--- src/rtl/axis_bist_pkg.sv ---
// Shared types and helpers for the AXI-Stream loopback BIST endpoint.
package axis_bist_pkg;

    typedef enum logic [1:0] {
        S_IDLE = 2'd0,
        S_RUN  = 2'd1,
        S_DONE = 2'd2
    } bist_state_t;

    // Fibonacci taps 16/14/13/11 expressed as bit positions 15/13/12/10
    localparam logic [15:0] LFSR_TAPS         = 16'hB400;
    localparam logic [15:0] LFSR_SEED_DEFAULT = 16'hACE1;

    function automatic logic [15:0] next_lfsr(input logic [15:0] cur);
        return {cur[14:0], ^(cur & LFSR_TAPS)};
    endfunction

endpackage

--- src/rtl/axis_bist_lfsr.sv ---
// 16-bit Fibonacci LFSR with seed and advance enable; exposes the two low
// bits used as independent gap and backpressure decisions.
module axis_bist_lfsr
    import axis_bist_pkg::*;
#(
    parameter logic [15:0] SEED = LFSR_SEED_DEFAULT
) (
    input  logic       clk_i,
    input  logic       arstn_i,
    input  logic       en_i,
    output logic [1:0] lfsr_o
);

    logic [15:0] lfsr_q;

    // Shift register loads the seed at reset and steps while enabled
    always_ff @(posedge clk_i or negedge arstn_i) begin
        if (!arstn_i) begin
            lfsr_q <= SEED;
        end else if (en_i) begin
            lfsr_q <= next_lfsr(lfsr_q);
        end
    end

    assign lfsr_o = lfsr_q[1:0];

endmodule

--- src/rtl/axis_loopback_bist.sv ---
// AXI-Stream loopback BIST: sources an incrementing word sequence on the
// master port, checks the returned sequence on the slave port, and guards
// the run with a watchdog.
module axis_loopback_bist
    import axis_bist_pkg::*;
#(
    parameter int unsigned DATA_W = 32,
    parameter int unsigned LEN_W  = 16,
    parameter int unsigned TO_W   = 10,
    parameter logic [15:0] SEED   = LFSR_SEED_DEFAULT
) (
    input  logic              clk_i,
    input  logic              arstn_i,
    input  logic              start_i,
    input  logic [LEN_W-1:0]  len_i,
    input  logic              throttle_en_i,
    input  logic              bp_en_i,
    output logic [DATA_W-1:0] m_axis_tdata_o,
    output logic              m_axis_tvalid_o,
    input  logic              m_axis_tready_i,
    input  logic [DATA_W-1:0] s_axis_tdata_i,
    input  logic              s_axis_tvalid_i,
    output logic              s_axis_tready_o,
    output logic              busy_o,
    output logic              done_o,
    output logic              pass_o,
    output logic              timeout_o,
    output logic [LEN_W-1:0]  err_cnt_o,
    output logic [LEN_W-1:0]  first_err_idx_o
);

    localparam logic [LEN_W-1:0] LEN_ONE = LEN_W'(1);
    localparam logic [TO_W-1:0]  WD_ONE  = TO_W'(1);
    // Value one below all-ones: the increment on this edge reaches the limit
    localparam logic [TO_W-1:0]  WD_PRE  = ~WD_ONE;

    bist_state_t      state;
    logic [LEN_W-1:0] len_q;
    logic [LEN_W-1:0] tx_cnt;
    logic [LEN_W-1:0] rx_cnt;
    logic [LEN_W-1:0] err_cnt;
    logic [LEN_W-1:0] first_err_idx;
    logic [TO_W-1:0]  wd_cnt;
    logic             m_hold;
    logic             busy_q;
    logic             done_q;
    logic             pass_q;
    logic             timeout_q;
    logic [1:0]       lfsr_bits;

    logic              in_run;
    logic              m_valid;
    logic              m_hs;
    logic              s_ready;
    logic              s_hs;
    logic              mismatch;
    logic              rx_last;
    logic              wd_expire;
    logic [DATA_W-1:0] rx_expect;
    logic [LEN_W-1:0]  err_next;

    axis_bist_lfsr #(
        .SEED (SEED)
    ) u_lfsr (
        .clk_i   (clk_i),
        .arstn_i (arstn_i),
        .en_i    (state == S_RUN),
        .lfsr_o  (lfsr_bits)
    );

    // Handshake decode, compare and watchdog-expiry terms for this cycle
    always_comb begin
        in_run    = (state == S_RUN);
        // A pending word stays valid regardless of the gap bit
        m_valid   = in_run && (m_hold ||
                    ((tx_cnt < len_q) && !(throttle_en_i && lfsr_bits[0])));
        m_hs      = m_valid && m_axis_tready_i;
        s_ready   = in_run && !(bp_en_i && lfsr_bits[1]);
        s_hs      = s_ready && s_axis_tvalid_i;
        rx_expect = DATA_W'(rx_cnt);
        mismatch  = s_hs && (s_axis_tdata_i != rx_expect);
        err_next  = err_cnt;
        if (mismatch && (err_cnt != '1)) begin
            err_next = err_cnt + LEN_ONE;
        end
        rx_last   = s_hs && ((rx_cnt + LEN_ONE) == len_q);
        wd_expire = in_run && !s_hs && (wd_cnt == WD_PRE);
    end

    // Run control FSM with counters and registered status outputs
    always_ff @(posedge clk_i or negedge arstn_i) begin
        if (!arstn_i) begin
            state         <= S_IDLE;
            len_q         <= '0;
            tx_cnt        <= '0;
            rx_cnt        <= '0;
            err_cnt       <= '0;
            first_err_idx <= '1;
            wd_cnt        <= '0;
            m_hold        <= 1'b0;
            busy_q        <= 1'b0;
            done_q        <= 1'b0;
            pass_q        <= 1'b0;
            timeout_q     <= 1'b0;
        end else begin
            case (state)
                S_IDLE: begin
                    done_q <= 1'b0;
                    if (start_i) begin
                        len_q         <= len_i;
                        tx_cnt        <= '0;
                        rx_cnt        <= '0;
                        err_cnt       <= '0;
                        first_err_idx <= '1;
                        wd_cnt        <= '0;
                        m_hold        <= 1'b0;
                        timeout_q     <= 1'b0;
                        if (len_i == '0) begin
                            state  <= S_DONE;
                            done_q <= 1'b1;
                            pass_q <= 1'b1;
                        end else begin
                            state  <= S_RUN;
                            busy_q <= 1'b1;
                            pass_q <= 1'b0;
                        end
                    end
                end
                S_RUN: begin
                    if (m_hs) begin
                        tx_cnt <= tx_cnt + LEN_ONE;
                    end
                    m_hold <= m_valid && !m_axis_tready_i;
                    if (s_hs) begin
                        rx_cnt <= rx_cnt + LEN_ONE;
                        wd_cnt <= '0;
                    end else begin
                        wd_cnt <= wd_cnt + WD_ONE;
                    end
                    err_cnt <= err_next;
                    if (mismatch && (first_err_idx == '1)) begin
                        first_err_idx <= rx_cnt;
                    end
                    if (rx_last) begin
                        state  <= S_DONE;
                        busy_q <= 1'b0;
                        done_q <= 1'b1;
                        m_hold <= 1'b0;
                        pass_q <= (err_next == '0);
                    end else if (wd_expire) begin
                        state     <= S_DONE;
                        busy_q    <= 1'b0;
                        done_q    <= 1'b1;
                        m_hold    <= 1'b0;
                        timeout_q <= 1'b1;
                        pass_q    <= 1'b0;
                    end
                end
                S_DONE: begin
                    state  <= S_IDLE;
                    done_q <= 1'b0;
                end
                default: begin
                    state  <= S_IDLE;
                    busy_q <= 1'b0;
                    done_q <= 1'b0;
                end
            endcase
        end
    end

    assign m_axis_tdata_o  = DATA_W'(tx_cnt);
    assign m_axis_tvalid_o = m_valid;
    assign s_axis_tready_o = s_ready;
    assign busy_o          = busy_q;
    assign done_o          = done_q;
    assign pass_o          = pass_q;
    assign timeout_o       = timeout_q;
    assign err_cnt_o       = err_cnt;
    assign first_err_idx_o = first_err_idx;

endmodule

--- config.mk ---
export PLATFORM = ihp-sg13g2
export DESIGN_NAME = axis_loopback_bist
export DESIGN_NICKNAME = d
export VERILOG_FILES = /design/src/rtl/axis_bist_pkg.sv /design/src/rtl/axis_bist_lfsr.sv /design/src/rtl/axis_loopback_bist.sv
export SDC_FILE = /design/constraint.sdc
export NUM_CORES = 1
export LEC_CHECK = 0
export BUFFER_PORTS_ARGS = -buffer_cell sg13g2_buf_2
export CELL_PAD_IN_SITES_DETAIL_PLACEMENT = 0
export CELL_PAD_IN_SITES_GLOBAL_PLACEMENT = 1
export CORE_UTILIZATION = 45
export DETAILED_ROUTE_END_ITERATION = 7
export HOLD_SLACK_MARGIN = 0.03
export PLACE_DENSITY_LB_ADDON = 0.1
export SLEW_MARGIN = 20
export SYNTH_ARGS = -nofsm -noshare
export SYNTH_HDL_FRONTEND = slang
export SYNTH_SLANG_ARGS = --single-unit
--- constraint.sdc ---
create_clock -name clk_i -period 2.4 [get_ports clk_i]
set_input_delay 0 -clock clk_i [delete_from_list [all_inputs] [get_ports clk_i]]
set_output_delay 0 -clock clk_i [all_outputs]
set_load 0.01 [all_outputs]
==> impl_metrics.json, run 1 <==
{
  "status": "finished with violations",
  "violations": "fanout limit",
  "clkTransAtPathRegs_ns": 0.02,
  "tns_ns": 0,
  "final_common_cell": "dfrbpq_1",
  "dp_hpwl_um": 20300,
  "die_area_um2": 39400,
  "cp.arrival_ns": 2.24,
  "synth_cell_types": 35,
  "fmax_mhz": 503,
  "diodes": 0,
  "start_kind": "flip-flop",
  "yosysWarnings": 1,
  "coreArea_um2": 25900,
  "cp_slowest_stage_delay_ns": 0.37,
  "ir_drop_mv": 6.45,
  "power_density_nw_per_um2": 560,
  "drv_fanout": 1,
  "netlist_area_um2": 12000,
  "layout_common_cells": "dfrbpq_1, buf_2, o21ai_1, inv_1, buf_1",
  "via_per_inst": 6.18,
  "slowest_stage": "nor4_2",
  "leakagePower_uw": 0.782,
  "place_ws_ns": 0.441,
  "postSynthAreaPerCell_um2": 15.9,
  "routed_wl_um": 26400,
  "p_comb_frac": 0.228,
  "seq_area_frac_synth": 0.460,
  "crit_path_end_kind": "flip-flop",
  "vias": 5906,
  "cp_max_fo": 7,
  "grt_pass1_wl_um": 41000,
  "p_switching_uw": 2180,
  "numCtsBuffers": 49,
  "nNetsFinal": 998,
  "cts-root-buf": "buf_8",
  "grt_max_degree": 17,
  "die_y_um": 199,
  "grt_usage": 0.0902,
  "synth_flop_cell": "dfrbpq_1",
  "setup_ws_ns": 0.412,
  "wire_per_inst_um": 27.7,
  "slew_viol_final": 0,
  "drt_iter0_markers": 339,
  "first_pass_iters": 4,
  "rsz0062_at_grt": "false",
  "clk_latency_ns": 0.37,
  "power_frac_seq": 0.437,
  "cts.sinks": 113,
  "drive_above_1_share": 0.180,
  "crit_chain": "nand4_1, nor4_2, mux2_2, a221oi_1, nand4_1, nand2_2, nand2_2, mux2_1",
  "tapCellCount": 0,
  "cts_resized": 0,
  "finalHoldViolCount": 0,
  "portBuffers": 108,
  "finalSetupViolCount": 0,
  "path_buf_inv": 0,
  "intPower_uw": 6120,
  "clkPwrFrac": 0.335,
  "grt_antenna_before_repair": 0,
  "cap_violations": 0,
  "fin_util": 0.572,
  "ys_ff_latch": 113,
  "period_needed_ns": 1.99,
  "clock_path_buffers": 3,
  "io_pins": 125,
  "tightest_slew_ns": 0.424,
  "drc_errors": 0,
  "syn_to_final_growth_pct": 23.1,
  "htreeDepth": 5,
  "fin_worst_skew_ns": 0.00816,
  "initial_utilization": 0.464,
  "gp_congestion": 0.529,
  "crit_type": "flip-flop to flip-flop",
  "required_ns": 2.65,
  "syn_inst": 757,
  "crit_family": "simple AND/OR/NAND/NOR gates",
  "final_antenna_net_count": 0,
  "cts_tree": "done",
  "overflow": 0,
  "timing.final.crit_share": 0.828,
  "hold_class": "input port to flip-flop",
  "rows": 42,
  "die_w_um": 199,
  "grt_pass1_vias": 6018,
  "slew_headroom": 0.831,
  "swShare": 0.263
}
==> sequential cells by signal (all words and copies together), names as in the netlist <==
signal,flops
busy_o,1
done_o,1
err_cnt_o,16
first_err_idx_o,16
len_q,16
m_hold,1
pass_o,1
rx_cnt,16
state,2
timeout_o,1
tx_cnt,16
u_lfsr.lfsr_q,16
wd_cnt,10
==> stage by stage <==
stage	std cells	power (µW)	area, µm²	hold WS, ns
6_report	956	8300	14800	0.111
5_1_grt	956	8700	14800	0.137
3_3_place_gp	871	5460	12900	0.177
3_5_place_dp	871	5500	12900	0.176
4_1_cts	956	8320	14800	0.0998
2_1_floorplan	772	4890	12100	0.0643
==> cell usage after synthesis, types with 14 or more instances <==
library cell    n  share of area
a21oi_1        34          0.026
dfrbpq_1      113           0.46
mux2_1         26          0.039
xor2_1         16          0.019
nor4_1         15          0.014
inv_1          51          0.023
o21ai_1        87          0.066
buf_1          48          0.029
xnor2_1        37          0.045
nand3_1        38          0.029
nor2b_1        14          0.011
nand3b_1       17          0.018
nand4_1        22          0.020
nor2_1         47          0.028
nand2_1        53          0.032
nor3_1         18          0.014
==> power groups by stage <==
stage	clock [µW]	sequential, µW	combinational (µW)
floorplan	0	3530	1360
global placement	0	3630	1830
detailed placement	0	3650	1850
CTS	2790	3640	1900
global route	2900	3690	2110
finish	2780	3630	1890
==> tightest hold or removal path: cells and delay by family <==
kind            cells  cell delay [ns]
simple gates        2             0.12
compound gates      3             0.26
buf+inv             1             0.06
==> cell families (layout without fill, tap and decap cells) <==
| family | after synthesis | count (layout) | synth area share |
|---|---|---|---|
| flip-flops | 113 | 113 | 0.460 |
| AND/OR/NAND/NOR | 284 | 284 | 0.224 |
| multiplexers | 30 | 30 | 0.0458 |
| XOR/XNOR | 53 | 53 | 0.0639 |
| other | 1 | 16 | 0.000603 |
| buffers and inverters | 122 | 306 | 0.0799 |
| AO/OA/AOI/OAI | 154 | 154 | 0.126 |
==> final timing paths <==
kind                                  start                 to  slack (ns)  cells past startpoint
max in group asynchronous           arstn_i       err_cnt_o[1]        1.41                      5
hold / removal                throttle_en_i             m_hold        0.11                      6
hold reg to reg            u_lfsr.lfsr_q[4]   u_lfsr.lfsr_q[5]        0.27                      1
min in group asynchronous           arstn_i  u_lfsr.lfsr_q[11]        0.24                      2
setup reg to reg                  rx_cnt[6]             pass_o        0.41                      8
setup / recovery                  rx_cnt[6]             pass_o        0.41                      8
==> final cells by class <==
class	instances	area, µm²
clock buffers	49	1500
tie cells	16	116
clock inverters	15	81.6
fillers	1453	11100
flip-flops and latches	113	5540
inverters	51	278
multi-input cells	521	5530
repair buffers	191	1770
==> layer usage <==
| metal | routed length [µm] | vias up | GRT usage | share of wire |
|---|---|---|---|---|
| Metal5 | 9 | - | 0 | 0.00034 |
| Metal1 | - | 3062 | - | - |
| Metal3 | 12200 | 127 | 0.148 | 0.46 |
| Metal4 | 675 | 3 | 0.00303 | 0.026 |
| Metal2 | 13600 | 2714 | 0.217 | 0.51 |
==> repair_timing <==
item,in CTS,in global routing
hold endpoints to repair,32,0
hold buffers,21,0
setup buffers,0,0
Power figures use the tool's default switching activity.
==> run 2: changes to the inputs <==
--- a/config.mk
+++ b/config.mk
@@ -5,10 +5,11 @@
 export SDC_FILE = /design/constraint.sdc
 export NUM_CORES = 1
 export LEC_CHECK = 0
+export ABC_AREA = 1
 export BUFFER_PORTS_ARGS = -buffer_cell sg13g2_buf_2
 export CELL_PAD_IN_SITES_DETAIL_PLACEMENT = 0
 export CELL_PAD_IN_SITES_GLOBAL_PLACEMENT = 1
-export CORE_UTILIZATION = 45
+export CORE_UTILIZATION = 44
 export DETAILED_ROUTE_END_ITERATION = 7
 export HOLD_SLACK_MARGIN = 0.03
 export PLACE_DENSITY_LB_ADDON = 0.1
==> constraint.sdc (replaced) <==
create_clock -name clk_i -period 2 [get_ports clk_i]
set_input_delay 0 -clock clk_i [delete_from_list [all_inputs] [get_ports clk_i]]
set_output_delay 0 -clock clk_i [all_outputs]
set_load 0.01 [all_outputs]
==> run 2 against run 1 <==
  * The run ends with fanout limit, setup timing unresolved
  * Highest routed layer is now Metal4
  * First-iteration DRC count fell by 16%
  * Sequential cell count unchanged
  * Utilization is 0.14 points lower
==> impl_metrics.json, run 2 <==
{
  "initial_utilization": 0.445,
  "numCtsBuffers": 49,
  "crit_start": "rx_cnt[0]",
  "cts_tree": "done",
  "crit_path_end_kind": "flip-flop",
  "yosysTopAreaCell": "dfrbpq_1",
  "clk_latency_ns": 0.37,
  "start_kind": "flip-flop",
  "drc_errors": 0,
  "leakagePower_uw": 0.802,
  "wire_per_inst_um": 24.0,
  "finalHoldWorstSlack_ns": 0.0510,
  "syn_inst": 857,
  "setup_ws_ns": -0.0411,
  "first_pass_iters": 4,
  "fmax_mhz": 490,
  "status": "finished with violations",
  "crit_family": "simple AND/OR/NAND/NOR gates",
  "yosysTopAreaCellShare": 0.468,
  "synth_cell_types": 28,
  "ys_ff_latch": 113,
  "yosysMostFrequentCell": "nand2_1",
  "tightest_slew_ns": 0.246,
  "slew_headroom": 0.902,
  "tapCellCount": 0,
  "io_pins": 125,
  "crit_type": "flip-flop to flip-flop",
  "timing.final.crit_share": 1.02,
  "die_area_um2": 39600,
  "die_w_um": 199,
  "power_uw": 10200,
  "postSynthAreaPerCell_um2": 13.8,
  "grt_pass1_wl_um": 41300,
  "cp.arrival_ns": 2.29,
  "period_needed_ns": 2.04,
  "yosysWarnings": 1,
  "via_per_inst": 5.60,
  "die_y_um": 199,
  "slew_viol_final": 0,
  "cts.sinks": 113,
  "netlist_area_um2": 11800,
  "cp_max_fo": 5,
  "hold_class": "input port to flip-flop",
  "dp_hpwl_um": 20400,
  "routed_wl_um": 26600,
  "cts-root-buf": "buf_8",
  "nNetsFinal": 1149,
  "finalHoldViolCount": 0,
  "synth_common_cells": "nand2_1, dfrbpq_1, inv_1",
  "drv_fanout": 1,
  "crit_chain": "nand3_1, nor2_2, nand3_1, nor2_2, nand3_1, nor2_2, nand3_1, nor2_2, nand3_1, nand2_1, nand3_1, nand2_2, nand3_1, buf_4, nand2_2, nand2_2, nand2_2, nand2_1",
  "layout_common_cells": "nand2_1, inv_1, buf_2, dfrbpq_1, nor2_1",
  "drive_above_1_share": 0.188,
  "clkTransAtPathRegs_ns": 0.02,
  "drt_iter0_markers": 286,
  "synth_flop_cell": "dfrbpq_1",
  "min_path_cells": 6,
  "grt_max_degree": 17,
  "power_density_nw_per_um2": 671,
  "gp_congestion": 0.504,
  "ys_top_cells_by_area": "dfrbpq_1, nand2_1, nor2_1",
  "cap_violations": 0,
  "rsz0062_at_grt": "true",
  "coreArea_um2": 26600,
  "final_common_cell": "nand2_1",
  "required_ns": 2.25,
  "final_antenna_net_count": 0,
  "rows": 43,
  "cp_slowest_stage_delay_ns": 0.18,
  "r2r_start": "rx_cnt[0]",
  "cp.depth": 18,
  "path_buf_inv": 1,
  "fin_worst_skew_ns": 0.00463,
  "grt_antenna_before_repair": 0,
  "vias": 6201,
  "clock_path_buffers": 3,
  "ir_drop_mv": 10.1,
  "overflow": 0,
  "htreeDepth": 5,
  "diodes": 0,
  "grt_usage": 0.0899,
  "fillers": 1529,
  "r2r_cells": 18,
  "slowest_stage": "dfrbpq_2",
  "syn_to_final_growth_pct": 28.3,
  "grt_pass1_vias": 6320,
  "finalSetupViolCount": 4,
  "violations": "fanout limit, setup timing",
  "cp_common_cell": "nand3_1",
  "portBuffers": 108,
  "hp-start": "start_i",
  "seq_area_frac_synth": 0.468
}
-- run 2: changes by cell type in the layout (fill, tap and decap cells not counted), sizes merged, moves of 18 or more --
cell   before  now
nor2       47   99
a21oi      36   18
o21ai      87   68
inv        66  117
mux2       30   10
nand2      57  196
buf       219  251
nand3      38   64
-- run 2: logic make-up (layout without fill, tap and decap cells) --
group | Yosys count | in the layout | synth area share
multiplexers | 10 | 10 | 0.0153
other | 1 | 16 | 0.000614
AND/OR/NAND/NOR | 446 | 446 | 0.304
buffers and inverters | 151 | 386 | 0.0873
AO/OA/AOI/OAI | 96 | 96 | 0.0759
XOR/XNOR | 40 | 40 | 0.0491
flip-flops | 113 | 113 | 0.468
-- run 2: timing repair --
item                       in CTS  in global routing
pin swaps                       2                 15
hold endpoints to repair       24                  0
cloned                          0                  0
setup buffers                   1                 17
gates resized for setup         2                 36
hold buffers                   18                  0
setup endpoints to repair       5                 16
-- run 2: worst paths after layout --
| check | endpoint | slack [ns] |
|---|---|---|
| max | pass_o | -0.04 |
| min | m_hold | 0.05 |
| max reg2reg | pass_o | -0.04 |
| min reg2reg | u_lfsr.lfsr_q[10] | 0.26 |
| max in group asynchronous | first_err_idx_o[1] | 1.05 |
| min in group asynchronous | u_lfsr.lfsr_q[12] | 0.25 |
-- run 2: stage by stage --
| step | area (µm²) | utilization | setup TNS, ns | instances | setup slack, ns |
|---|---|---|---|---|---|
| after floorplan | 11900 | - | 0 | 872 | 0.0789 |
| after global placement | 13000 | 0.490 | 0 | 1009 | 0.0492 |
| after detailed placement | 13000 | 0.490 | -0.119 | 1009 | -0.0547 |
| after CTS | 14900 | 0.561 | 0 | 1092 | 0.0384 |
| after global routing | 15200 | 0.571 | -0.898 | 1107 | -0.183 |
| final | 15200 | 0.571 | -0.0802 | 1107 | -0.0411 |
-- run 2: worst min-delay path, delay by kind of cell --
family	cells	cell delay, ns
buffers and inverters	3	0.19
AO/OA/AOI/OAI	2	0.12
AND/OR/NAND/NOR	1	0.06
-- run 2: power by group --
group / switching, µW / total, µW / internal, µW
clock network: 934 / 3320 / 2390
registers: 240 / 4210 / 3970
logic: 1610 / 2650 / 1040
-- run 2: cell type report --
class / instances / area [µm²] / area share
Sequential cell: 113 / 5540 / 0.365
Tie cell: 16 / 116 / 0.00765
Clock inverter: 15 / 81.6 / 0.00538
Timing Repair Buffer: 220 / 2020 / 0.133
Clock buffer: 49 / 1500 / 0.0991
Inverter: 102 / 555 / 0.0366
Multi-Input combinational cell: 592 / 5360 / 0.353
-- run 2: routing by layer --
| metal | part of all wire | vias to the layer above | wire length (µm) | track usage |
|---|---|---|---|---|
| Metal4 | 0.031 | 0 | 830 | 0.000448 |
| Metal1 | - | 3295 | - | - |
| Metal5 | 0 | - | 0 | 0 |
| Metal2 | 0.51 | 2787 | 13500 | 0.216 |
| Metal3 | 0.46 | 119 | 12300 | 0.150 |
==> run 3: changes to the inputs <==
--- a/config.mk
+++ b/config.mk
@@ -9,7 +9,7 @@
 export BUFFER_PORTS_ARGS = -buffer_cell sg13g2_buf_2
 export CELL_PAD_IN_SITES_DETAIL_PLACEMENT = 0
 export CELL_PAD_IN_SITES_GLOBAL_PLACEMENT = 1
-export CORE_UTILIZATION = 44
+export CORE_UTILIZATION = 47
 export DETAILED_ROUTE_END_ITERATION = 7
 export HOLD_SLACK_MARGIN = 0.03
 export PLACE_DENSITY_LB_ADDON = 0.1
==> constraint.sdc (replaced) <==
create_clock -name clk_i -period 2.6 [get_ports clk_i]
set_input_delay 0.26 -clock clk_i [delete_from_list [all_inputs] [get_ports clk_i]]
set_output_delay 0.26 -clock clk_i [all_outputs]
set_load 0.01 [all_outputs]
==> run 3 against run 2 <==
  * The run ends with fanout limit unresolved
  * Routed wire length down 6.5%
  * First-iteration DRC count up 5.6%
  * Critical path depth down 2
  * Clock power down 23%
  * Via count down 5.4%
  * Sequential share of layout area up 1.9 points
  * Global-route usage about the same
  * Sequential cell count unchanged
  * Register-to-register slack better by 0.37 ns
  * Final cell count down 5.2%
  * Maximum frequency down 10%
  * Sequential power down 23%
  * Critical path type unchanged
  * Highest routed layer is now Metal5
==> impl_metrics.json, run 3 (synthesis gave the netlist of run 2 again) <==
{
  "fin_worst_skew_ns": 0.00544,
  "leakagePower_uw": 0.702,
  "tapCellCount": 0,
  "finalSetupViolCount": 0,
  "portBuffers": 108,
  "cp_max_fo": 7,
  "status": "finished with violations",
  "die_w_um": 194,
  "slew_viol_final": 0,
  "crit_family": "simple AND/OR/NAND/NOR gates",
  "diodes": 0,
  "final_antenna_net_count": 0,
  "clock_path_buffers": 3,
  "final_common_cell": "nand2_1",
  "cts.sinks": 113,
  "tns_ns": 0,
  "rows": 41,
  "via_per_inst": 5.59,
  "dp_hpwl_um": 19600,
  "overflow": 0,
  "syn_to_final_growth_pct": 21.9,
  "cp_slowest_stage_delay_ns": 0.26,
  "metal4WireLength_um": 672,
  "crit_path_end_kind": "flip-flop",
  "timing.final.crit_share": 0.872,
  "finalHoldViolCount": 0,
  "ir_drop_mv": 8.16,
  "path_buf_inv": 0,
  "start_kind": "flip-flop",
  "wire_per_inst_um": 23.7,
  "period_needed_ns": 2.27,
  "clk_latency_ns": 0.37,
  "routed_wl_um": 24900,
  "die_area_um2": 37500,
  "hold_class": "input port to flip-flop",
  "power_uw": 7690,
  "grt_antenna_before_repair": 0,
  "cts_tree": "done",
  "crit_chain": "nand3_1, nor2_2, nand3_1, nor2_2, nand3_1, nor2_2, nand3_1, nor2_2, nand3_1, nand2_1, nand3_1, nand2_1, nand3_1, a21oi_1, nand2_2, nand2_1",
  "wl_metal2_um": 12600,
  "cts_resized": 0,
  "cp_common_cell": "nand3_1",
  "grt_pass1_wl_um": 38900,
  "numCtsBuffers": 49,
  "rsz0062_at_grt": "false",
  "fmax_mhz": 441,
  "drv_fanout": 1,
  "grt_usage": 0.0899,
  "gp_congestion": 0.527,
  "violations": "fanout limit",
  "cap_violations": 0,
  "drive_above_1_share": 0.158,
  "tightest_slew_ns": 0.280,
  "power_density_nw_per_um2": 533,
  "cp.arrival_ns": 2.51,
  "slowest_stage": "dfrbpq_1",
  "holdBufCountCts": 0,
  "grt_max_degree": 17,
  "htreeDepth": 5,
  "initial_utilization": 0.483,
  "io_pins": 125,
  "cts-root-buf": "buf_8",
  "wl_metal3_um": 11500,
  "coreArea_um2": 24500,
  "crit_type": "flip-flop to flip-flop",
  "cts_setup_buffers": 0,
  "vias": 5867,
  "die_y_um": 194,
  "required_ns": 2.84,
  "nNetsFinal": 1091,
  "clkTransAtPathRegs_ns": 0.02,
  "grt_pass1_vias": 6076,
  "drc_errors": 0,
  "slew_headroom": 0.888,
  "layout_common_cells": "nand2_1, inv_1, dfrbpq_1, buf_2, nor2_1",
  "drt_iter0_markers": 302,
  "first_pass_iters": 4
}
-- run 3: cell types whose count changed in the layout (fill, tap and decap cells not counted), sizes merged --
cell / delta
buf: -40
dlygate4sd3: -18
-- run 3: final timing paths --
| kind | startpoint | slack (ns) | cells after the start | end |
|---|---|---|---|---|
| max | rx_cnt[1] | 0.33 | 16 | state[0] |
| min | len_i[4] | 0.07 | 3 | len_q[4] |
| max reg2reg | rx_cnt[1] | 0.33 | 16 | state[0] |
| min reg2reg | u_lfsr.lfsr_q[14] | 0.27 | 1 | u_lfsr.lfsr_q[15] |
| max in group asynchronous | arstn_i | 1.74 | 4 | first_err_idx_o[8] |
| min in group asynchronous | arstn_i | 0.31 | 2 | u_lfsr.lfsr_q[10] |
-- run 3: cell type report --
type                       count  area, µm²
inverter                     102        555
timing repair buffer         162       1370
clock inverter                15       81.6
fill                        1407      10100
sequential                   113       5540
multi-input combinational    592       5250
tie                           16        116
clock buffer                  49       1500
-- run 3: tightest hold or removal path, cell delays in order --
cell and delay (ns):
buf_2 0.06, nand2_1 0.04, o21ai_1 0.04
-- run 3: where the power goes --
group / internal (µW) / switching, µW
clock: 1840 / 717
sequential: 3050 / 207
combinational: 701 / 1180
total: 5590 / 2100
-- run 3: metrics by stage --
step / std cells / util / worst slack [ns] / area (µm²) / hold slack [ns]
CTS: 1049 / 0.589 / 0.328 / 14400 / 0.0369
detailed placement: 985 / 0.524 / 0.374 / 12800 / 0.270
global route: 1049 / 0.589 / 0.0798 / 14400 / 0.0457
finish: 1049 / 0.589 / 0.332 / 14400 / 0.0746
global placement: 985 / 0.524 / 0.334 / 12800 / 0.259
floorplan: 872 / - / 0.679 / 11900 / 0.247
-- run 3: routing by layer --
layer   share of wire  GRT usage
Metal2           0.51      0.215
Metal3           0.46      0.149
Metal4          0.027   0.000830
Metal5         0.0010          0
